<file path="src/rtl/analyzer_pkg.sv">
// Shared definitions for the trace capture/readback path: capture state encoding and
// the trace-buffer geometry helpers.
package analyzer_pkg;

  typedef enum logic [1:0] {
    StIdle,
    StPretrig,
    StPosttrig,
    StFlush
  } capture_state_e;

  function automatic int unsigned words_per_packet(input int unsigned packet_width,
                                                   input int unsigned word_bytes);
    return packet_width / 8 / word_bytes;
  endfunction

  function automatic int unsigned max_sample_number(input int unsigned capacity,
                                                    input int unsigned word_bytes,
                                                    input int unsigned packet_width);
    return capacity / word_bytes / words_per_packet(packet_width, word_bytes) - 1;
  endfunction

  localparam int unsigned WORDS_PER_PACKET = words_per_packet(32, 2);
  localparam int unsigned MAX_SAMPLE_NUMBER = max_sample_number(2 ** 27, 2, 32);

endpackage

</file>
<file path="src/rtl/analyzer_capture_write_fsm_if.sv">
// Memory-interface write port: request/allow handshake with packet index and data.
interface analyzer_capture_write_fsm_if #(
  parameter int unsigned SAMPLE_PACKET_WIDTH = 32
);
  logic                           write_req;
  logic                           write_allowed;
  logic [31:0]                    writeSampleNumber;
  logic [SAMPLE_PACKET_WIDTH-1:0] write_data;

  modport master (
    output write_req,
    output writeSampleNumber,
    output write_data,
    input  write_allowed
  );

  modport slave (
    input  write_req,
    input  writeSampleNumber,
    input  write_data,
    output write_allowed
  );
endinterface

</file>
<file path="src/rtl/analyzer_packet_holding_reg.sv">
// Single-entry valid/ready holding register; a load while full and not draining is
// reported as a drop.
module analyzer_packet_holding_reg #(
  parameter int unsigned Width = 32
) (
  input  logic             clk,
  input  logic             reset,
  input  logic             in_valid_i,
  input  logic [Width-1:0] in_data_i,
  input  logic             out_ready_i,
  output logic             out_valid_o,
  output logic [Width-1:0] out_data_o,
  output logic             load_o,
  output logic             accept_o,
  output logic             drop_o
);
  logic             full_q, full_d;
  logic [Width-1:0] data_q, data_d;
  logic             accept, load;

  always_comb begin
    accept = full_q & out_ready_i;
    // Reload in the same cycle as acceptance keeps the stream bubble-free.
    load   = in_valid_i & (~full_q | accept);
    full_d = full_q;
    data_d = data_q;
    if (accept) full_d = 1'b0;
    if (load) begin
      full_d = 1'b1;
      data_d = in_data_i;
    end
  end

  always_ff @(posedge clk) begin
    if (reset) begin
      full_q <= 1'b0;
      data_q <= '0;
    end else begin
      full_q <= full_d;
      data_q <= data_d;
    end
  end

  assign out_valid_o = full_q;
  assign out_data_o  = data_q;
  assign load_o      = load;
  assign accept_o    = accept;
  assign drop_o      = in_valid_i & ~load;

endmodule

</file>
<file path="src/rtl/analyzer_capture_write_fsm.sv">
// Capture-side FSM: packs armed samples into stamped packets, writes them into the circular
// trace buffer and reports the Begin/End/trigger packet indices for readback.
module analyzer_capture_write_fsm
  import analyzer_pkg::*;
#(
  parameter int unsigned SAMPLE_WIDTH        = 16,
  parameter int unsigned SAMPLE_PACKET_WIDTH = 32,
  parameter int unsigned MEMORY_CAPACITY     = 2 ** 27,
  parameter int unsigned MEMORY_WORD_WIDTH   = 2
) (
  input  logic                    clk,
  input  logic                    reset,
  input  logic                    arm,
  input  logic                    abort,
  input  logic                    trigger,
  input  logic [31:0]             post_trig_count,
  input  logic                    sample_valid,
  input  logic [SAMPLE_WIDTH-1:0] sample_data,
  analyzer_capture_write_fsm_if.master wr,
  output logic                    idle,
  output logic [31:0]             sampleNumber_Begin,
  output logic [31:0]             sampleNumber_End,
  output logic [31:0]             trigSampleNumber,
  output logic                    wrapped,
  output logic                    overflow
);
  localparam int unsigned StampBits = SAMPLE_PACKET_WIDTH - SAMPLE_WIDTH;
  localparam logic [31:0] MaxSample =
      32'(max_sample_number(MEMORY_CAPACITY, MEMORY_WORD_WIDTH, SAMPLE_PACKET_WIDTH));

  capture_state_e state_q, state_d;
  logic [31:0] stamp_q, stamp_d, addr_q, addr_d, remaining_q, remaining_d;
  logic [31:0] last_q, last_d, trig_q, trig_d, begin_q, begin_d, end_q, end_d;
  logic        wrapped_q, wrapped_d, overflow_q, overflow_d, written_q, written_d;

  logic                           hold_in_valid, hold_valid, hold_load, hold_accept, hold_drop;
  logic [SAMPLE_PACKET_WIDTH-1:0] packet, hold_data;
  logic [31:0]                    addr_next;

  assign hold_in_valid = sample_valid & ((state_q == StPretrig) | (state_q == StPosttrig));
  assign packet        = {stamp_q[StampBits-1:0], sample_data};
  assign addr_next     = (addr_q == MaxSample) ? 32'd0 : addr_q + 32'd1;

  analyzer_packet_holding_reg #(
    .Width(SAMPLE_PACKET_WIDTH)
  ) u_hold (
    .clk        (clk),
    .reset      (reset),
    .in_valid_i (hold_in_valid),
    .in_data_i  (packet),
    .out_ready_i(wr.write_allowed),
    .out_valid_o(hold_valid),
    .out_data_o (hold_data),
    .load_o     (hold_load),
    .accept_o   (hold_accept),
    .drop_o     (hold_drop)
  );

  always_comb begin
    state_d     = state_q;
    stamp_d     = stamp_q;
    addr_d      = addr_q;
    remaining_d = remaining_q;
    last_d      = last_q;
    trig_d      = trig_q;
    begin_d     = begin_q;
    end_d       = end_q;
    wrapped_d   = wrapped_q;
    overflow_d  = overflow_q;
    written_d   = written_q;

    if (state_q != StIdle) stamp_d = stamp_q + 32'd1;
    if (hold_accept) begin
      addr_d    = addr_next;
      last_d    = addr_q;
      written_d = 1'b1;
      if (addr_q == MaxSample) wrapped_d = 1'b1;
    end
    if (hold_drop) overflow_d = 1'b1;

    case (state_q)
      StIdle: begin
        if (arm) begin
          state_d     = StPretrig;
          stamp_d     = '0;
          addr_d      = '0;
          wrapped_d   = 1'b0;
          overflow_d  = 1'b0;
          written_d   = 1'b0;
          remaining_d = post_trig_count;
        end
      end
      StPretrig: begin
        if (abort) begin
          state_d = StFlush;
        end else if (hold_load && trigger) begin
          // addr_d is the slot the freshly loaded sample will be written to.
          trig_d  = addr_d;
          state_d = (remaining_q == 32'd0) ? StFlush : StPosttrig;
        end
      end
      StPosttrig: begin
        if (hold_load) begin
          remaining_d = remaining_q - 32'd1;
          if (remaining_q == 32'd1) state_d = StFlush;
        end
        if (abort) state_d = StFlush;
      end
      StFlush: begin
        if (!hold_valid) begin
          state_d = StIdle;
          end_d   = written_q ? last_q : 32'd0;
          begin_d = (written_q && wrapped_q) ?
                    ((last_q == MaxSample) ? 32'd0 : last_q + 32'd1) : 32'd0;
        end
      end
      default: state_d = StIdle;
    endcase
  end

  always_ff @(posedge clk) begin
    if (reset) begin
      state_q     <= StIdle;
      stamp_q     <= '0;
      addr_q      <= '0;
      remaining_q <= '0;
      last_q      <= '0;
      trig_q      <= '0;
      begin_q     <= '0;
      end_q       <= '0;
      wrapped_q   <= 1'b0;
      overflow_q  <= 1'b0;
      written_q   <= 1'b0;
    end else begin
      state_q     <= state_d;
      stamp_q     <= stamp_d;
      addr_q      <= addr_d;
      remaining_q <= remaining_d;
      last_q      <= last_d;
      trig_q      <= trig_d;
      begin_q     <= begin_d;
      end_q       <= end_d;
      wrapped_q   <= wrapped_d;
      overflow_q  <= overflow_d;
      written_q   <= written_d;
    end
  end

  assign wr.write_req          = hold_valid;
  assign wr.write_data         = hold_data;
  assign wr.writeSampleNumber  = addr_q;
  assign idle                  = (state_q == StIdle);
  assign sampleNumber_Begin    = begin_q;
  assign sampleNumber_End      = end_q;
  assign trigSampleNumber      = trig_q;
  assign wrapped               = wrapped_q;
  assign overflow              = overflow_q;

endmodule

</file>
<file path="src/flat_wrapper.sv">
// flat-port wrapper written by rule: the top's interface ports become plain ports
module analyzer_capture_write_fsm_flat import analyzer_pkg::*;
#(
  parameter int unsigned SAMPLE_WIDTH        = 16,
  parameter int unsigned SAMPLE_PACKET_WIDTH = 32,
  parameter int unsigned MEMORY_CAPACITY     = 2 ** 27,
  parameter int unsigned MEMORY_WORD_WIDTH   = 2
)
  (clk, reset, arm, abort, trigger, post_trig_count, sample_valid, sample_data, idle, sampleNumber_Begin, sampleNumber_End, trigSampleNumber, wrapped, overflow, wr_write_req, wr_writeSampleNumber, wr_write_data, wr_write_allowed);
  analyzer_capture_write_fsm_if #(.SAMPLE_PACKET_WIDTH(SAMPLE_PACKET_WIDTH)) wr_i ();
  input  logic clk;
  input  logic reset;
  input  logic arm;
  input  logic abort;
  input  logic trigger;
  input  logic [31:0] post_trig_count;
  input  logic sample_valid;
  input  logic [SAMPLE_WIDTH-1:0] sample_data;
  output logic idle;
  output logic [31:0] sampleNumber_Begin;
  output logic [31:0] sampleNumber_End;
  output logic [31:0] trigSampleNumber;
  output logic wrapped;
  output logic overflow;
  output wire logic [$bits(wr_i.write_req)-1:0] wr_write_req;
  output wire logic [$bits(wr_i.writeSampleNumber)-1:0] wr_writeSampleNumber;
  output wire logic [$bits(wr_i.write_data)-1:0] wr_write_data;
  input wire logic [$bits(wr_i.write_allowed)-1:0] wr_write_allowed;
  assign wr_write_req = wr_i.write_req;
  assign wr_writeSampleNumber = wr_i.writeSampleNumber;
  assign wr_write_data = wr_i.write_data;
  assign wr_i.write_allowed = wr_write_allowed;
  analyzer_capture_write_fsm #(.SAMPLE_WIDTH(SAMPLE_WIDTH), .SAMPLE_PACKET_WIDTH(SAMPLE_PACKET_WIDTH), .MEMORY_CAPACITY(MEMORY_CAPACITY), .MEMORY_WORD_WIDTH(MEMORY_WORD_WIDTH)) u_core (.clk(clk), .reset(reset), .arm(arm), .abort(abort), .trigger(trigger), .post_trig_count(post_trig_count), .sample_valid(sample_valid), .sample_data(sample_data), .wr(wr_i), .idle(idle), .sampleNumber_Begin(sampleNumber_Begin), .sampleNumber_End(sampleNumber_End), .trigSampleNumber(trigSampleNumber), .wrapped(wrapped), .overflow(overflow));
endmodule
</file>
<file path="config.mk">
export PLATFORM = asap7
export DESIGN_NAME = analyzer_capture_write_fsm_flat
export DESIGN_NICKNAME = d
export VERILOG_FILES = /design/src/rtl/analyzer_pkg.sv /design/src/rtl/analyzer_capture_write_fsm_if.sv /design/src/rtl/analyzer_packet_holding_reg.sv /design/src/rtl/analyzer_capture_write_fsm.sv /design/src/flat_wrapper.sv
export SDC_FILE = /design/constraint.sdc
export NUM_CORES = 1
export LEC_CHECK = 0
export ABC_AREA = 1
export BUFFER_PORTS_ARGS = -buffer_cell BUFx3_ASAP7_75t_R
export CORE_UTILIZATION = 55
export CORNER = WC
export CTS_CLUSTER_SIZE = 10
export DETAILED_ROUTE_END_ITERATION = 8
export PLACE_DENSITY_LB_ADDON = 0.25
export SLEW_MARGIN = 20
export SYNTH_ARGS = -nofsm -noshare
export SYNTH_HDL_FRONTEND = slang
export SYNTH_SLANG_ARGS = --single-unit
</file>
<file path="constraint.sdc">
# times in ps, capacitances in fF
create_clock -name clk -period 590 [get_ports clk]
set_clock_uncertainty 20 [all_clocks]
set_input_delay 118 -clock clk [delete_from_list [all_inputs] [get_ports clk]]
set_output_delay 118 -clock clk [all_outputs]
set_load 3 [all_outputs]
</file>
<file path="asap7_excerpts/config.mk">
# Excerpt of asap7/config.mk
# A value set with ?= is a default, which the design's own settings replace.
export DONT_USE_CELLS          = *x1p*_ASAP7* *xp*_ASAP7*
export DONT_USE_CELLS          += SDF* ICG*
export PLACE_DENSITY ?= 0.60
export MIN_ROUTING_LAYER       ?= M2
export MIN_CLK_ROUTING_LAYER   ?= M4
export MAX_ROUTING_LAYER       ?= M7
</file>
<file path="asap7_excerpts/tech.lef">
# Excerpt of asap7/lef/asap7_tech_1x_201209.lef
LAYER M2
  TYPE ROUTING ;
  DIRECTION HORIZONTAL ;
  WIDTH 0.018 ;
  PITCH 0.045 0.036 ;
END M2
LAYER M3
  TYPE ROUTING ;
  DIRECTION VERTICAL ;
  PITCH 0.036 ;
  WIDTH 0.018 ;
END M3
LAYER M4
  TYPE ROUTING ;
  DIRECTION HORIZONTAL ;
  PITCH 0.048 ;
  WIDTH 0.024 ;
END M4
LAYER M5
  TYPE ROUTING ;
  DIRECTION VERTICAL ;
  PITCH 0.048 ;
  WIDTH 0.024 ;
END M5
LAYER M6
  TYPE ROUTING ;
  DIRECTION HORIZONTAL ;
  PITCH 0.064 ;
  WIDTH 0.032 ;
END M6
LAYER M7
  TYPE ROUTING ;
  DIRECTION VERTICAL ;
  PITCH 0.064 ;
  WIDTH 0.032 ;
  TYPE ROUTING ;
  DIRECTION VERTICAL ;
END M7
# Excerpt of asap7/lef/asap7sc7p5t_28_R_1x_220121a.lef
SITE asap7sc7p5t
  CLASS CORE ;
  SIZE 0.054 BY 0.270 ;
END asap7sc7p5t
</file>
<file path="asap7_excerpts/setRC.tcl">
# Excerpt of asap7/setRC.tcl
# kohm/um and fF/um, for estimates until the routed wires are extracted.
set_layer_rc -layer M2 -resistance 4.62311E-02 -capacitance 1.84542E-01
set_layer_rc -layer M3 -resistance 3.63251E-02 -capacitance 1.53955E-01
set_layer_rc -layer M4 -resistance 2.03083E-02 -capacitance 1.89434E-01
set_layer_rc -layer M5 -resistance 1.93005E-02 -capacitance 1.71593E-01
set_layer_rc -layer M6 -resistance 1.18619E-02 -capacitance 1.76146E-01
set_layer_rc -layer M7 -resistance 1.25311E-02 -capacitance 1.47030E-01
set_wire_rc -signal -resistance 3.23151E-02 -capacitance 1.73323E-01
set_wire_rc -clock -resistance 5.13971E-02 -capacitance 1.44549E-01
</file>
<file path="asap7_excerpts/cells.lib">
/* Excerpt of the cell library that the flow read, with its values unchanged. It holds, for a
   selection of cell families, the type with the most total area after synthesis of the first run.
   It also covers part of the worst setup path after layout of the first run. Some of that path's
   arcs have their delay table, with only the index points near the path's slews and loads. Of an
   arc's conditions, only those that set its delay on the path are kept. The other tables are
   samples, cut to their first index points. Units and nominal conditions, the same in each file,
   are given once. Other cells, attributes and tables are omitted. */
/* asap7/lib/NLDM/asap7sc7p5t_AO_RVT_SS_nldm_211120.lib.gz */
library (asap7sc7p5t_AO_RVT_SS_nldm_211120) {
  delay_model : table_lookup;
  capacitive_load_unit (1,ff);
  leakage_power_unit : "1pW";
  time_unit : "1ps";
  voltage_unit : "1V";
  input_threshold_pct_fall : 50;
  input_threshold_pct_rise : 50;
  nom_temperature : 100;
  nom_voltage : 0.63;
  output_threshold_pct_fall : 50;
  output_threshold_pct_rise : 50;
  slew_lower_threshold_pct_fall : 10;
  slew_lower_threshold_pct_rise : 10;
  slew_upper_threshold_pct_fall : 90;
  slew_upper_threshold_pct_rise : 90;
  operating_conditions (PVT_0P63V_100C) {
    process : 1;
    temperature : 100;
    voltage : 0.63;
  }
  lu_table_template (delay_template_7x7_x1) {
    variable_1 : input_net_transition;
    variable_2 : total_output_net_capacitance;
  }
  cell (AO21x1_ASAP7_75t_R) {
    area : 0.08748;
    leakage_power () {
      value : 1595.57;
    }
    pin (Y) {
      direction : output;
      function : "(A1 * A2) + (B)";
      max_capacitance : 46.08;
    }
    pin (A1) {
      direction : input;
      capacitance : 0.514506;
      rise_capacitance : 0.514506;
      fall_capacitance : 0.50706;
    }
    pin (A2) {
      direction : input;
      capacitance : 0.528252;
      rise_capacitance : 0.528014;
      fall_capacitance : 0.528252;
    }
    pin (B) {
      direction : input;
      capacitance : 0.529141;
      rise_capacitance : 0.525341;
      fall_capacitance : 0.529141;
    }
  }
  cell (AO21x2_ASAP7_75t_R) {
    area : 0.10206;
    pin (Y) {
      direction : output;
      function : "(A1 * A2) + (B)";
      max_capacitance : 92.16;
      timing () {
        related_pin : "A1";
        timing_sense : positive_unate;
        timing_type : combinational;
        cell_rise (delay_template_7x7_x1) {
          index_1 ("20, 40");
          index_2 ("1.44, 2.88, 5.76");
          values ( \
            "33.1357, 38.8617, 48.9367", \
            "37.9767, 43.701, 53.7626" \
          );
        }
      }
    }
    pin (A1) {
      direction : input;
      capacitance : 0.514953;
      rise_capacitance : 0.514953;
      fall_capacitance : 0.508024;
    }
    pin (A2) {
      direction : input;
      capacitance : 0.529686;
      rise_capacitance : 0.529686;
      fall_capacitance : 0.529582;
    }
    pin (B) {
      direction : input;
      capacitance : 0.530288;
      rise_capacitance : 0.526534;
      fall_capacitance : 0.530288;
    }
  }
}
/* asap7/lib/NLDM/asap7sc7p5t_INVBUF_RVT_SS_nldm_220122.lib.gz */
library (asap7sc7p5t_INVBUF_RVT_SS_nldm_211120) {
  lu_table_template (delay_template_7x7_x1) {
    variable_1 : input_net_transition;
    variable_2 : total_output_net_capacitance;
  }
  cell (BUFx4_ASAP7_75t_R) {
    area : 0.10206;
    pin (Y) {
      direction : output;
      function : "A";
      max_capacitance : 184.32;
      timing () {
        related_pin : "A";
        timing_sense : positive_unate;
        timing_type : combinational;
        cell_rise (delay_template_7x7_x1) {
          index_1 ("20, 40, 80");
          index_2 ("11.52, 23.04, 46.08");
          values ( \
            "55.1494, 74.2905, 111.627", \
            "62.7893, 81.939, 119.336", \
            "76.1721, 95.2065, 132.663" \
          );
        }
      }
    }
    pin (A) {
      direction : input;
      capacitance : 0.511385;
      rise_capacitance : 0.511385;
      fall_capacitance : 0.510635;
    }
  }
  cell (INVx1_ASAP7_75t_R) {
    area : 0.04374;
    leakage_power () {
      value : 707.158;
    }
    pin (Y) {
      direction : output;
      function : "!A";
      max_capacitance : 46.08;
    }
    pin (A) {
      direction : input;
      capacitance : 0.578766;
      rise_capacitance : 0.578766;
      fall_capacitance : 0.578112;
    }
  }
  cell (INVx3_ASAP7_75t_R) {
    area : 0.0729;
    pin (Y) {
      direction : output;
      function : "!A";
      max_capacitance : 92.16;
      timing () {
        related_pin : "A";
        timing_sense : negative_unate;
        timing_type : combinational;
        cell_rise (delay_template_7x7_x1) {
          index_1 ("40, 80, 160");
          index_2 ("5.76, 11.52, 23.04");
          values ( \
            "30.0672, 42.6919, 67.225", \
            "40.5314, 56.9898, 82.3563", \
            "54.226, 77.2966, 110.864" \
          );
        }
      }
    }
    pin (A) {
      direction : input;
      capacitance : 1.64217;
      rise_capacitance : 1.64217;
      fall_capacitance : 1.6398;
    }
  }
}
/* asap7/lib/NLDM/asap7sc7p5t_OA_RVT_SS_nldm_211120.lib.gz */
library (asap7sc7p5t_OA_RVT_SS_nldm_211120) {
  lu_table_template (delay_template_7x7_x1) {
    variable_1 : input_net_transition;
    variable_2 : total_output_net_capacitance;
  }
  power_lut_template (power_template_7x7_x1) {
    variable_1 : input_transition_time;
    variable_2 : total_output_net_capacitance;
  }
  cell (OA21x2_ASAP7_75t_R) {
    area : 0.10206;
    leakage_power () {
      value : 2495.68;
    }
    pin (Y) {
      direction : output;
      function : "(A1 * B) + (A2 * B)";
      max_capacitance : 92.16;
      timing () {
        related_pin : "B";
        timing_sense : positive_unate;
        timing_type : combinational;
        when : "(A1 * !A2)";
        cell_rise (delay_template_7x7_x1) {
          index_1 ("40, 80, 160, 320");
          index_2 ("1.44, 2.88");
          values ( \
            "40.1875, 45.9779", \
            "48.4416, 54.4008", \
            "60.4605, 66.692", \
            "77.876, 84.6309" \
          );
        }
      }
      internal_power () {
        related_pin : "B";
        when : "(!A1 * A2)";
        rise_power (power_template_7x7_x1) {
          index_1 ("5, 10");
          index_2 ("1.44, 2.88, 5.76");
          values ( \
            "0.137654, 0.143701, 0.149335", \
            "0.135728, 0.141562, 0.147293" \
          );
        }
      }
    }
    pin (A1) {
      direction : input;
      capacitance : 0.513005;
      rise_capacitance : 0.508331;
      fall_capacitance : 0.513005;
    }
    pin (A2) {
      direction : input;
      capacitance : 0.542924;
      rise_capacitance : 0.542924;
      fall_capacitance : 0.542145;
    }
    pin (B) {
      direction : input;
      capacitance : 0.531608;
      rise_capacitance : 0.531608;
      fall_capacitance : 0.525547;
    }
  }
}
/* asap7/lib/NLDM/asap7sc7p5t_SEQ_RVT_SS_nldm_220123.lib */
library (asap7sc7p5t_SEQ_RVT_SS_nldm_220123) {
  lu_table_template (delay_template_7x7) {
    variable_1 : input_net_transition;
    variable_2 : total_output_net_capacitance;
  }
  power_lut_template (passive_power_template_7x1) {
    variable_1 : input_transition_time;
  }
  cell (DFFHQNx1_ASAP7_75t_R) {
    area : 0.2916;
    leakage_power () {
      value : 3148.24;
    }
    pin (QN) {
      direction : output;
      function : "IQN";
      max_capacitance : 46.08;
      timing () {
        related_pin : "CLK";
        timing_sense : non_unate;
        timing_type : rising_edge;
        cell_fall (delay_template_7x7) {
          index_1 ("20, 40");
          index_2 ("2.88, 5.76");
          values ( \
            "95.7604, 114.813", \
            "102.591, 121.647" \
          );
        }
      }
    }
    pin (CLK) {
      direction : input;
      capacitance : 0.446638;
      rise_capacitance : 0.446567;
      fall_capacitance : 0.446638;
      internal_power () {
        when : "(!D * !QN)";
        fall_power (passive_power_template_7x1) {
          index_1 ("5, 10");
          values ( \
            "0.451302, 0.449199" \
          );
        }
      }
    }
    pin (D) {
      direction : input;
      capacitance : 0.524726;
      rise_capacitance : 0.524726;
      fall_capacitance : 0.518657;
    }
    ff (IQN,IQNN) {
      clocked_on : "CLK";
      next_state : "!D";
    }
  }
}
/* asap7/lib/NLDM/asap7sc7p5t_SIMPLE_RVT_SS_nldm_211120.lib.gz */
library (asap7sc7p5t_SIMPLE_RVT_SS_nldm_211120) {
  lu_table_template (delay_template_7x7_x1) {
    variable_1 : input_net_transition;
    variable_2 : total_output_net_capacitance;
  }
  cell (NAND2x2_ASAP7_75t_R) {
    area : 0.1458;
    pin (Y) {
      direction : output;
      function : "(!A) + (!B)";
      max_capacitance : 92.16;
      timing () {
        related_pin : "B";
        timing_sense : negative_unate;
        timing_type : combinational;
        cell_fall (delay_template_7x7_x1) {
          index_1 ("40, 80, 160");
          index_2 ("1.44, 2.88, 5.76");
          values ( \
            "17.7914, 22.8616, 30.7435", \
            "22.7876, 29.7979, 40.5806", \
            "28.6457, 38.2814, 53.3869" \
          );
        }
      }
    }
    pin (A) {
      direction : input;
      capacitance : 1.79122;
      rise_capacitance : 1.79122;
      fall_capacitance : 1.73033;
    }
    pin (B) {
      direction : input;
      capacitance : 1.91095;
      rise_capacitance : 1.91095;
      fall_capacitance : 1.90864;
    }
  }
  cell (NOR2x1_ASAP7_75t_R) {
    area : 0.08748;
    leakage_power () {
      value : 1352.53;
    }
    pin (Y) {
      direction : output;
      function : "(!A * !B)";
      max_capacitance : 46.08;
    }
    pin (A) {
      direction : input;
      capacitance : 0.940205;
      rise_capacitance : 0.913092;
      fall_capacitance : 0.940205;
    }
    pin (B) {
      direction : input;
      capacitance : 0.955654;
      rise_capacitance : 0.955654;
      fall_capacitance : 0.953931;
    }
  }
  cell (NOR2x2_ASAP7_75t_R) {
    area : 0.1458;
    pin (Y) {
      direction : output;
      function : "(!A * !B)";
      max_capacitance : 92.16;
      timing () {
        related_pin : "B";
        timing_sense : negative_unate;
        timing_type : combinational;
        cell_rise (delay_template_7x7_x1) {
          index_1 ("10, 20, 40, 80");
          index_2 ("2.88, 5.76");
          values ( \
            "18.5848, 27.926", \
            "21.4803, 30.8185", \
            "27.0768, 37.1449", \
            "34.1829, 47.7069" \
          );
        }
      }
    }
    pin (A) {
      direction : input;
      capacitance : 1.81013;
      rise_capacitance : 1.75854;
      fall_capacitance : 1.81013;
    }
    pin (B) {
      direction : input;
      capacitance : 1.92722;
      rise_capacitance : 1.92722;
      fall_capacitance : 1.9247;
    }
  }
}
</file>
; ---- Word level (Yosys, flattened, before mapping)
; Index checks and enable logic that the tools add are counted.
[totals]
elab_cells = 83
inputBits = 55
output_inout_bits = 164
reg_bits = 262
[classes]
eq_ne = 12
n_mux = 34
addsub = 4
n_bitwise = 9
n_reduce_logical = 11
[ops]
columns = operator, n
row1 = $mux W32, 12
row2 = $add A32 B1 Y32 const B, 3
row3 = $eq A32 B25 Y1 const B, 2
row4 = $pmux W32 S2, 1
row5 = $eq A32 B1 Y1 const B, 1
row6 = $logic_not A32 Y1, 1
row7 = $sub A32 B1 Y32 const B, 1
row8 = $mux W2, 7
row9 = $mux W1, 13
row10 = $pmux W2 S4, 1
row11 = $ne A3 B3 Y1 const B, 2
row12 = $reduce_and A3 Y1, 2
row13 = $reduce_bool A2 Y1, 3
row14 = $reduce_and A5 Y1, 1
row15 = $and A1 B1 Y1, 4
row16 = $eq A2 B2 Y1 const B, 2
row17 = $ne A2 B2 Y1 const B, 2
row18 = $ne A3 B2 Y1 const B, 1
row19 = $not A1 Y1, 3
row20 = $eq A2 B1 Y1 const B, 1
row21 = $logic_and A1 B1 Y1, 2
row22 = $logic_not A2 Y1, 1
row23 = $ne A2 B1 Y1 const B, 1
row24 = $or A1 B1 Y1, 2
row25 = $reduce_and A2 Y1, 1

; ---- Logic depth before layout (Yosys ltp)
; Gate-level depths: netlist of the first run.
[depth]
ltp_word = 9
ltp_mapped = 12
depth_no_buf = 12

; ---- Modules after synthesis
; Synthesis of the first run repeated with hierarchy kept, for this count alone.
[unflattened]
cells_unflattened = 1644
hier_area_um2 = 199.411
[by_module_without_submodules]
columns = mod, cells_per_inst, instances, seq_area_each_um2, area_per_inst_um2
row1 = analyzer_capture_write_fsm, 1463, 1, 62.111, 173.458
row2 = analyzer_packet_holding_reg, 181, 1, 9.623, 25.952

; ---- Least setup slack after synthesis of the first run
; No wires, ideal clock.
[synth_path]
kind = reg-to-reg
start = register u_core.state_q[1]
end = register u_core.remaining_q[1]
path_slack_ps = 100.3
period_less_slack_ps = 489.7
stages_incl_launch_ff = 12
required_time_ps = 541.4
arrival_time_ps = 441.0
setup_time_ps = 28.6
n_path_buf = 2
cell_sequence = DFFHQNx1 > INVx3 > NAND2x2 > NAND2x2 > NAND2x2 > NOR2x2 > AO21x1 > BUFx6f > INVx4 > BUFx3 > OA21x2 > OA21x2
[synth_between]
elab_chain_cells = 6
elab_cells_between_ends = 11
cone_classes = eq/ne: 4 / mux: 1 / bitwise: 3 / reduce/logical: 3
[synth_rtl]
columns = element, line
row1 = from (decl), analyzer_capture_write_fsm.sv:31  ; capture_state_e state_q, state_d;
row2 = from (signal assigned), analyzer_capture_write_fsm.sv:123  ; state_q <= StIdle;
row3 = from (signal assigned), analyzer_capture_write_fsm.sv:135  ; state_q <= state_d;
row4 = $eq A2 B1 Y1 / $eq A2 B2 Y1 (equally long branches), "analyzer_capture_write_fsm.sv:40, analyzer_capture_write_fsm.sv:81"
row5 = $or A1 B1 Y1, analyzer_capture_write_fsm.sv:40  ; assign hold_in_valid = sample_valid & ((state_q == StPretrig) | (state_q == StPosttrig));
row6 = $and A1 B1 Y1, analyzer_capture_write_fsm.sv:40
row7 = $and A1 B1 Y1, analyzer_packet_holding_reg.sv:24  ; load = in_valid_i & (~full_q | accept);
row8 = $ne A2 B1 Y1 (no line), n/a
row9 = $reduce_and A3 Y1 (no line), n/a
row10 = to (signal assigned), analyzer_capture_write_fsm.sv:138  ; remaining_q <= remaining_d;
row11 = to (decl), analyzer_capture_write_fsm.sv:32  ; logic [31:0] stamp_q, stamp_d, addr_q, addr_d, remaining_q, remaining_d;
; Parallel ways exist; a longest one is shown, timed or not.
; A chain may end at the register's enable or synchronous reset.

; ---- Final worst setup path of the first run
[layout_path]
start = register u_core.state_q[1]
end = register u_core.remaining_q[26]
; Same word-level chain as after synthesis.

; ---- The excerpt's cells in the synthesized netlist of the first run
[synth_cell_usage]
columns = cell, n, area_um2
row1 = DFFHQNx1, 246, 71.734
row2 = OA21x2, 149, 15.207
row3 = AO21x1, 141, 12.335
row4 = INVx1, 268, 11.722
row5 = NOR2x1, 130, 11.372
row6 = NAND2x2, 3, 0.437
row7 = NOR2x2, 2, 0.292
row8 = INVx3, 1, 0.073
row9 = types not in the excerpt (27), 634, 66.062
row10 = all cells, 1574, 189.234

; ---- Slew, load and delay along the final worst setup path of the first run
; Extracted parasitics: loads include the wires, and delays are computed at the effective capacitance, not at the whole load.
[layout_launch]
kind = reg-to-reg
launch_clk_at_ps = 150.8
[layout_path_arcs]
columns = cell, arc, edge_in_out, wire_delay_in_ps, input_slew_ps, load_cap_fF, arc_delay_ps
row1 = DFFHQNx1, CLK -> QN, rise -> fall, 0.0, 22.6, 5.47, 113.6
row2 = INVx3, A -> Y, fall -> rise, 0.3, 81.1, 7.60, 45.5
row3 = NAND2x2, B -> Y, rise -> fall, 0.5, 58.3, 3.80, 28.9
row4 = NAND2x2, A -> Y, fall -> rise, 0.3, 33.8, 3.68, 32.6
row5 = NAND2x2, B -> Y, rise -> fall, 0.6, 41.7, 2.58, 22.0
row6 = NOR2x2, B -> Y, fall -> rise, 0.2, 24.2, 3.56, 24.8
row7 = AO21x2, A1 -> Y, rise -> rise, 0.3, 38.2, 2.80, 42.9
row8 = BUFx4, A -> Y, rise -> rise, 0.1, 28.4, 27.86, 78.7
row9 = OA21x2, B -> Y, rise -> rise, 8.5, 120.4, 1.26, 53.7
row10 = OAI21x1, B -> Y, rise -> fall, 0.1, 20.3, 1.13, 18.2
row11 = AOI21x1, A2 -> Y, fall -> rise, 0.1, 43.3, 0.71, 23.2
row12 = BUFx2, A -> Y, rise -> rise, 0.1, 35.8, 0.58, 32.1
[layout_capture]
arrival_time_ps = 678.0
required_time_ps = 703.4
path_slack_ps = 25.4

==> metrics, run 1 <==
final worst-path cycle share 95.7%; clk root buf BUFx4; mapped cell area 189 um^2; Die W 20.5 um; cell taking the most area after synthesis DFFHQNx1; Seq pwr share 38.4%; pin count of the biggest net entering global routing 64; Hold EP u_core.remaining_q[29]; Hold Path Stages 4; RSZ-0062 raised after global routing false; placed insts 1836; setup violators final 0; die area 422 um^2; DR pass1 iterations 4; Hold Crit Class in -> reg; routed length per placed instance 2.11 um; io pins 219; most frequent cells in the layout 263 x INVx1, 246 x DFFHQNx1, 217 x BUFx3; Final Max Tran Viols 0; Layout Cells excl Fill 1947; worst slack at placement 53.7 ps; sequential share of the synthesized area 37.9%; vias in the first global route 12.7k; Critical Path End Type flip-flop; HP Start post_trig_count[29]; Worst R2R Path Depth 11; share of cells above drive strength 1 36.4%; Vias/cell 7.10; CP Cell Sequence INVx3 > NAND2x2 > NAND2x2 > NAND2x2 > NOR2x2 > AO21x2 > BUFx4 > OA21x2 > OAI21x1 > AOI21x1 > BUFx2; CTS tree built; crit path kind reg -> reg; CP max stage cell DFFHQNx1; ANT cells 0; clk slew on worst S/H paths 23 ps; slowest stage delay, CP 114 ps; Clock Power Share 22.5%; Filler Cell Count 1835; FF-to-FF End u_core.remaining_q[26]; CTS sink cnt 246; Int Pwr 0.000922 W; PD cells 6510 nW/um^2; Port Buf Inserts 218; outcome finished, final reports clean; Peak Freq 1770 MHz; Num CTS Buffers 31; CTS HTree Levels 1; GR Overflow Total 0; drc violations 0; ys async rst share 0%; CP most frequent cell NAND2x2; Combinational Power Share 39.0%; Worst slew margin 25.4%; Avg Inst Size Synth 0.120 um^2; global router's overall resource usage 11.4%; WP data arrival 678 ps; first-pass GRT wire length 6430 um; CP max FO 27; Placement Rows 68; via count 13.8k; Pleak 3100 nW; number of DRC markers in iteration 0 160; Worst Path Buf+Inv 3; Netlist cell types 35; Initial Utilization 55.6%; detailed-route wire length 4110 um; # Max-Cap Violations 0; Final #Nets 1846; YS warnings 1; GP Congestion 0.587; CP delay by family, top buffers and inverters; Skew-Pair Late Insertion Delay 152 ps; Net Sw Power 0.000490 W; Fin. Hold Viols 0; sw frac 34.6%; worst setup margin 25.4 ps; most common cell after layout, fill and taps aside INVx1; top_reg_cell synth DFFHQNx1; Post-DRT Antenna Nets 0; minimum clock period after layout 565 ps; Worst EP required 703 ps; reg2reg setup slack 25 ps; area delta synth->final 14.9%; area of the core 340 um^2; hold slack final 10.1 ps; top cells by area, synth DFFHQNx1 38%, OA21x2 8.0%, AO21x1 6.5%; startpoint types flip-flop; post-synth net total 1629; reg2reg start u_core.state_q[1]; #FFs+latches synth 246; CTS Buffer Depth 3; Mapped Cells 1574; Die Y 20.5 um; Setup TNS Final 0 ps; Worst Tran Pin Value 239 ps; hpwl dp 3000 um; VDD IR max 2.56 mV; Yosys top cell area share 37.9%
flip-flops by register name, indices dropped and copies added, names as in the netlist, 2 cells and up:
| signal | count |
|---|---|
| u_core.trigSampleNumber | 32 |
| u_core.sampleNumber_Begin | 32 |
| u_core.state_q | 2 |
| u_core.sampleNumber_End | 32 |
| u_core.wr.writeSampleNumber | 32 |
| u_core.u_hold.out_data_o | 32 |
| u_core.remaining_q | 32 |
| u_core.stamp_q | 16 |
| u_core.last_q | 32 |
layout make-up:
class | instances | area (um^2) | share of cell area (%)
Clock buffer | 52 | 7.48 | 3.44
Clock inverter | 1 | 0.0729 | 0.0335
Inverter | 273 | 12.2 | 5.59
Multi-Input combinational cell | 940 | 96.5 | 44.4
Sequential cell | 246 | 71.7 | 33.0
Tap cell | 136 | 3.97 | 1.82
Timing Repair Buffer | 299 | 25.5 | 11.7
repair_timing:
item / CTS / global route
endpoints found under the hold margin: 30 / 22
setup buffers: 0 / 0
setup endpoints to repair: 0 / 1
gates resized for setup: 0 / 2
hold buffers: 36 / 22
how the worst max path moves through the flow:
stage	startpoint	endpoint	slack, ps	cells past startpoint
4_1_cts	u_core.state_q[0]	idle	3	4
6_report	u_core.state_q[1]	u_core.remaining_q[26]	25	11
5_1_grt	u_core.state_q[1]	u_core.remaining_q[26]	5	10
3_3_place_gp	u_core.state_q[1]	u_core.remaining_q[11]	62	9
2_1_floorplan	u_core.state_q[1]	u_core.remaining_q[1]	100	11
3_5_place_dp	u_core.state_q[1]	u_core.remaining_q[11]	54	9
power groups by stage:
stage	Sequential, W	Combinational, W	Clock [W]
floorplan	0.000552	0.000470	0
global placement	0.000556	0.000539	0
detailed placement	0.000557	0.000544	0
global route	0.000547	0.000579	0.000336
CTS	0.000543	0.000550	0.000321
finish	0.000544	0.000552	0.000319
synth_stat cells, types with 7 or more instances:
library cell,number
INVx1,268
DFFHQNx1,246
OA21x2,149
AO21x1,141
NOR2x1,130
BUFx2,105
NAND2x1,94
AOI21x1,93
AND2x2,61
AND3x1,54
OAI21x1,43
XOR2x2,40
OA211x2,38
NAND3x1,28
AND4x1,16
OR3x1,15
AO32x1,7
through the flow:
stage               utilization (%)  power, W  instance area [um^2]
CTS                            63.5   0.00141                   216
floorplan                         -   0.00102                   189
finish                         64.0   0.00142                   218
global route                   64.0   0.00146                   218
global placement               60.5   0.00110                   206
detailed placement             60.5   0.00110                   206
cells by family (layout without fill, tap and decap cells):
family	count (synthesis)	after routing	share of synthesized area, %
buffers and inverters	388	625	11.1
XOR/XNOR	40	40	3.39
flip-flops	246	246	37.9
AO/OA/AOI/OAI	484	484	26.8
AND/OR/NAND/NOR	416	416	20.8
metal layers:
metal  wire length [um]  vias to the layer above  GRT usage (%)
M1                    -                     5486              -
M2                 1650                     7392           28.2
M3                 1880                      792           21.4
M4                  449                      153           3.46
M5                  134                        0           2.60
M6                    0                        0              0
M7                    0                        -              0
tightest hold or removal path, delay by kind of cell:
family          cells  cell delay, ps
compound gates      2              45
buf+inv             1              23
simple gates        1              16
Power figures use the tool's default switching activity.
==> run 2, diff against run 1 <==
SETUP_SLACK_MARGIN = 50.0   (was not set)
==> run 2 against run 1 <==
  * Sequential share of layout area down 0.097 points
  * Worst hold slack worse by 0.47 ps
  * Register-to-register slack better by 44 ps
  * Clock power about the same
  * Flip-flop and latch count unchanged
  * Via count down 0.25%
  * Final cell count up 0.10%
  * Non-clock buffer count up 2
  * Largest cell class unchanged
==> metrics, run 2 (synthesis gave the netlist of run 1 again) <==
placed insts 1836; routed length per placed instance 2.10 um; detailed-route wire length 4100 um; pin count of the biggest net entering global routing 64; startpoint types flip-flop; Die W 20.5 um; Critical Path End Type output pin; Vias/cell 7.07; Final #Nets 1848; Pleak 3110 nW; area of the core 340 um^2; Worst Tran Pin Value 241 ps; Placement Rows 68; io pins 219; Peak Freq 1920 MHz; Worst slew margin 24.8%; Port Buf Inserts 218; first-pass GRT wire length 6430 um; Initial Utilization 55.6%; CP max stage cell DFFHQNx1; worst setup margin 68.2 ps; outcome finished, final reports clean; CP max FO 10; final worst-path cycle share 88.4%; Post-DRT Antenna Nets 0; HP Start post_trig_count[19]; Die Y 20.5 um; Fin. Hold Viols 0; CP Cell Sequence BUFx4f > NAND2x2 > INVx2 > BUFx3; worst slack at placement 53.7 ps; Layout Cells excl Fill 1949; Post-DP Area 206 um^2; RSZ-0062 raised after global routing true; slowest stage delay, CP 87 ps; Setup TNS Final 0 ps; crit path launch u_core.state_q[0]; Hold Crit Class in -> reg; crit path kind reg -> out; clk slew on worst S/H paths 24 ps; drc violations 0; final instance area 218 um^2; clk root buf BUFx4; die area 422 um^2; # Max-Cap Violations 0; setup violators final 0; minimum clock period after layout 522 ps; area delta synth->final 15.3%; Final Max Tran Viols 0; GP Congestion 0.587; Worst EP required 452 ps; WP data arrival 384 ps; hpwl dp 3000 um; hold slack final 9.59 ps; share of cells above drive strength 1 36.8%; most common cell after layout, fill and taps aside INVx1; DR pass1 iterations 6; CTS tree built; vias in the first global route 12.7k; number of DRC markers in iteration 0 178; GR Overflow Total 0; Skew-Pair Late Insertion Delay 152 ps; Num CTS Buffers 31; CTS sink cnt 246; CTS Buffer Depth 3; CTS HTree Levels 1; PD cells 6530 nW/um^2; via count 13.8k; VDD IR max 2.80 mV; reg2reg start u_core.state_q[1]; ANT cells 0; global router's overall resource usage 11.4%; most frequent cells in the layout 262 x INVx1, 246 x DFFHQNx1, 218 x BUFx3
run 2: cell type report:
cell class / count / area [um^2]
tap: 136 / 3.97
clock inverter: 1 / 0.0729
fill: 1834 / 122
sequential: 246 / 71.7
multi-input combinational: 940 / 96.9
clock buffer: 52 / 7.48
timing repair buffer: 301 / 25.8
inverter: 273 / 12.2
run 2: final timing paths:
path | to | slack [ps] | cells after the start
worst min-delay path | u_core.remaining_q[19] | 10 | 4
worst max register to register | u_core.sampleNumber_Begin[17] | 69 | 8
worst max-delay path | idle | 68 | 4
worst min register to register | u_core.u_hold.out_data_o[16] | 59 | 1
run 2: report_power, final:
part           leakage, nW  switching (W)  total, W  internal (W)
clock network          136       0.000136  0.000319      0.000183
logic                 2340       0.000316  0.000562      0.000244
registers              634      0.0000430  0.000544      0.000500
run 2: repair_timing:
item / in CTS / in global routing
endpoints found under the hold margin: 30 / 22
hold buffers: 34 / 22
setup buffers: 0 / 4
endpoints found under the setup margin: 2 / 15
gates resized for setup: 5 / 10
run 2: critical path, delay by kind of cell, from the launching register on:
kind | cells | cell delay [ps]
buffers and inverters | 3 | 114
flip-flops | 1 | 87
AND/OR/NAND/NOR | 1 | 29
run 2: per-stage QoR:
stage	util (%)	power [W]
finish	64.1	0.00142
CTS	63.5	0.00141
global placement	60.5	0.00110
detailed placement	60.5	0.00110
floorplan	-	0.00102
global route	64.1	0.00147
run 2: layer usage:
metal / up-vias / GRT usage, % / routed length (um)
M7: - / 0 / 0
M6: 0 / 0 / 0
M5: 0 / 2.60 / 133
M4: 148 / 3.46 / 471
M3: 844 / 21.4 / 1870
M2: 7308 / 28.1 / 1620
M1: 5489 / - / -
==> run 3, diff against run 2 <==
ABC_AREA = not set   (was 1)
SYNTH_HIERARCHICAL = 1   (was not set)
SYNTH_MINIMUM_KEEP_SIZE = 0   (was not set)
==> run 3 against run 2 <==
  * Final area down 4.5%
  * Combinational power down 74%
  * Non-clock buffer count down 13
  * Worst hold slack worse by 4.8 ps
  * Largest power group is now registers
==> metrics, run 3 <==
WP data arrival 641 ps; #FFs+latches synth 246; Pleak 3070 nW; Placement Rows 67; routed length per placed instance 2.29 um; ANT cells 0; setup violators final 0; CTS Buffer Depth 3; ys async rst share 0%; Die Y 20.4 um; global router's overall resource usage 11.8%; top_reg_cell synth DFFHQNx1; Netlist cell types 37; # Max-Cap Violations 0; Mapped Cells 1555; final worst-path cycle share 90.8%; RSZ-0062 raised after global routing true; Post-DP Area 199 um^2; Critical Path End Type flip-flop; top cells by area, synth DFFHQNx1 38%, BUFx2 6.0%, OR3x1 5.9%; Hold Crit Class in -> reg; Worst Tran Pin Value 194 ps; Fin. Hold Viols 0; clk slew on worst S/H paths 25 ps; hpwl dp 3090 um; Initial Utilization 56.2%; drc violations 0; clk root buf BUFx4; placed insts 1764; Die W 20.4 um; top post-synthesis cells by count 246 x DFFHQNx1, 222 x INVx1, 153 x BUFx2, 126 x OR3x1, 81 x OA211x2; post-synth net total 1610; final instance area 208 um^2; most frequent cell after synthesis DFFHQNx1; cell taking the most area after synthesis DFFHQNx1; Final #Nets 1739; Setup TNS Final 0 ps; DR pass1 iterations 4; VDD IR max 1.43 mV; GP Congestion 0.590; Avg Inst Size Synth 0.120 um^2; number of DRC markers in iteration 0 447; Num CTS Buffers 30; Worst R2R Path Depth 5; Hold Path Stages 3; area delta synth->final 11.6%; most frequent cells in the layout 246 x DFFHQNx1, 228 x BUFx3, 220 x INVx1; Layout Cells excl Fill 1834; YS warnings 34; Worst EP required 695 ps; Vias/cell 7.61; pin count of the biggest net entering global routing 62; share of cells above drive strength 1 38.4%; most common cell after layout, fill and taps aside DFFHQNx1; Peak Freq 1870 MHz; Final Max Tran Viols 0; first-pass GRT wire length 6420 um; sequential share of the synthesized area 38.4%; minimum clock period after layout 536 ps; crit path kind reg -> reg; die area 417 um^2; mapped cell area 187 um^2; GR Overflow Total 0; Worst slew margin 39.3%; CTS sink cnt 246; Port Buf Inserts 218; outcome finished, final reports clean; startpoint types flip-flop; Yosys top cell area share 38.4%; via count 13.9k; CTS HTree Levels 1; vias in the first global route 12.6k; CP max FO 11; CTS tree built; Post-DRT Antenna Nets 0; Skew-Pair Late Insertion Delay 152 ps; detailed-route wire length 4200 um; area of the core 332 um^2; PD cells 4220 nW/um^2; io pins 219
[run 3: cell types whose count changed in the layout (fill, tap and decap cells not counted), moves of 56 or more]
| cell | change |
|---|---|
| AO21x1 | -86 |
| AOI21x1 | -66 |
| NOR2x1 | -57 |
| OA21x2 | -87 |
| OR3x1 | +111 |
| OR2x2 | +56 |
[run 3: final timing paths]
check	from	end	slack (ps)
max reg2reg	u_core/wr.writeSampleNumber[3]	u_core/wr.writeSampleNumber[24]	54
min reg2reg	u_core/wrapped	u_core/wrapped	64
max	u_core/wr.writeSampleNumber[3]	u_core/wr.writeSampleNumber[24]	54
min	post_trig_count[13]	u_core/remaining_q[13]	5
[run 3: timing repair]
item / CTS / global route
pin swaps: 2 / 3
endpoints found under the setup margin: 33 / 40
endpoints found under the hold margin: 4 / 5
setup buffers: 2 / 10
cloned: 0 / 1
hold buffers: 4 / 5
resized for setup: 5 / 5
[run 3: report_power, final]
group          switching (W)  internal, W  total, W
clock network       0.000134     0.000173  0.000307
registers          0.0000134     0.000413  0.000427
logic              0.0000759    0.0000665  0.000145
total               0.000223     0.000653  0.000880
[run 3: stage by stage]
step	hold slack (ps)	utilization [%]	setup WS, ps	total power, W
global placement	63.0	60.0	31.2	0.000579
floorplan	56.5	-	-86.7	0.000561
finish	4.79	62.8	54.2	0.000880
detailed placement	63.9	60.0	20.0	0.000580
CTS	1.42	62.3	44.0	0.000876
global route	0.325	62.8	38.9	0.000900
[run 3: cell type report]
class                           count  area, um^2
Fill cell                        1771         124
Multi-Input combinational cell    893        90.8
Sequential cell                   246        71.7
Timing Repair Buffer              288        24.9
Inverter                          224        9.94
Clock buffer                       48        7.06
Tap cell                          134        3.91
Timing Repair inverter              1      0.0437
[run 3: critical path, stage by stage (launching register included)]
cell and delay (ps):
DFFHQNx1 98, OR5x1 103, OR5x2 115, OR4x1 90, XNOR2x2 53, AND2x2 28
[run 3: per-layer routing]
layer	vias up	routed length, um	GRT usage [%]	share of wire (%)
M7	-	8	0.191	0.19
M6	2	0	0	0
M5	4	144	2.68	3.4
M4	171	447	2.93	11
M3	969	1940	22.9	46
M2	7405	1670	29.1	40
M1	5398	-	-	-
[run 3: cell families (layout without fill, tap and decap cells)]
kind of cell,after synthesis,count (layout),share of synthesized area (%)
flip-flops,246,246,38.4
buffers and inverters,416,561,13.1
AO/OA/AOI/OAI,304,304,18.3
AND/OR/NAND/NOR,555,555,27.3
XOR/XNOR,34,34,2.93
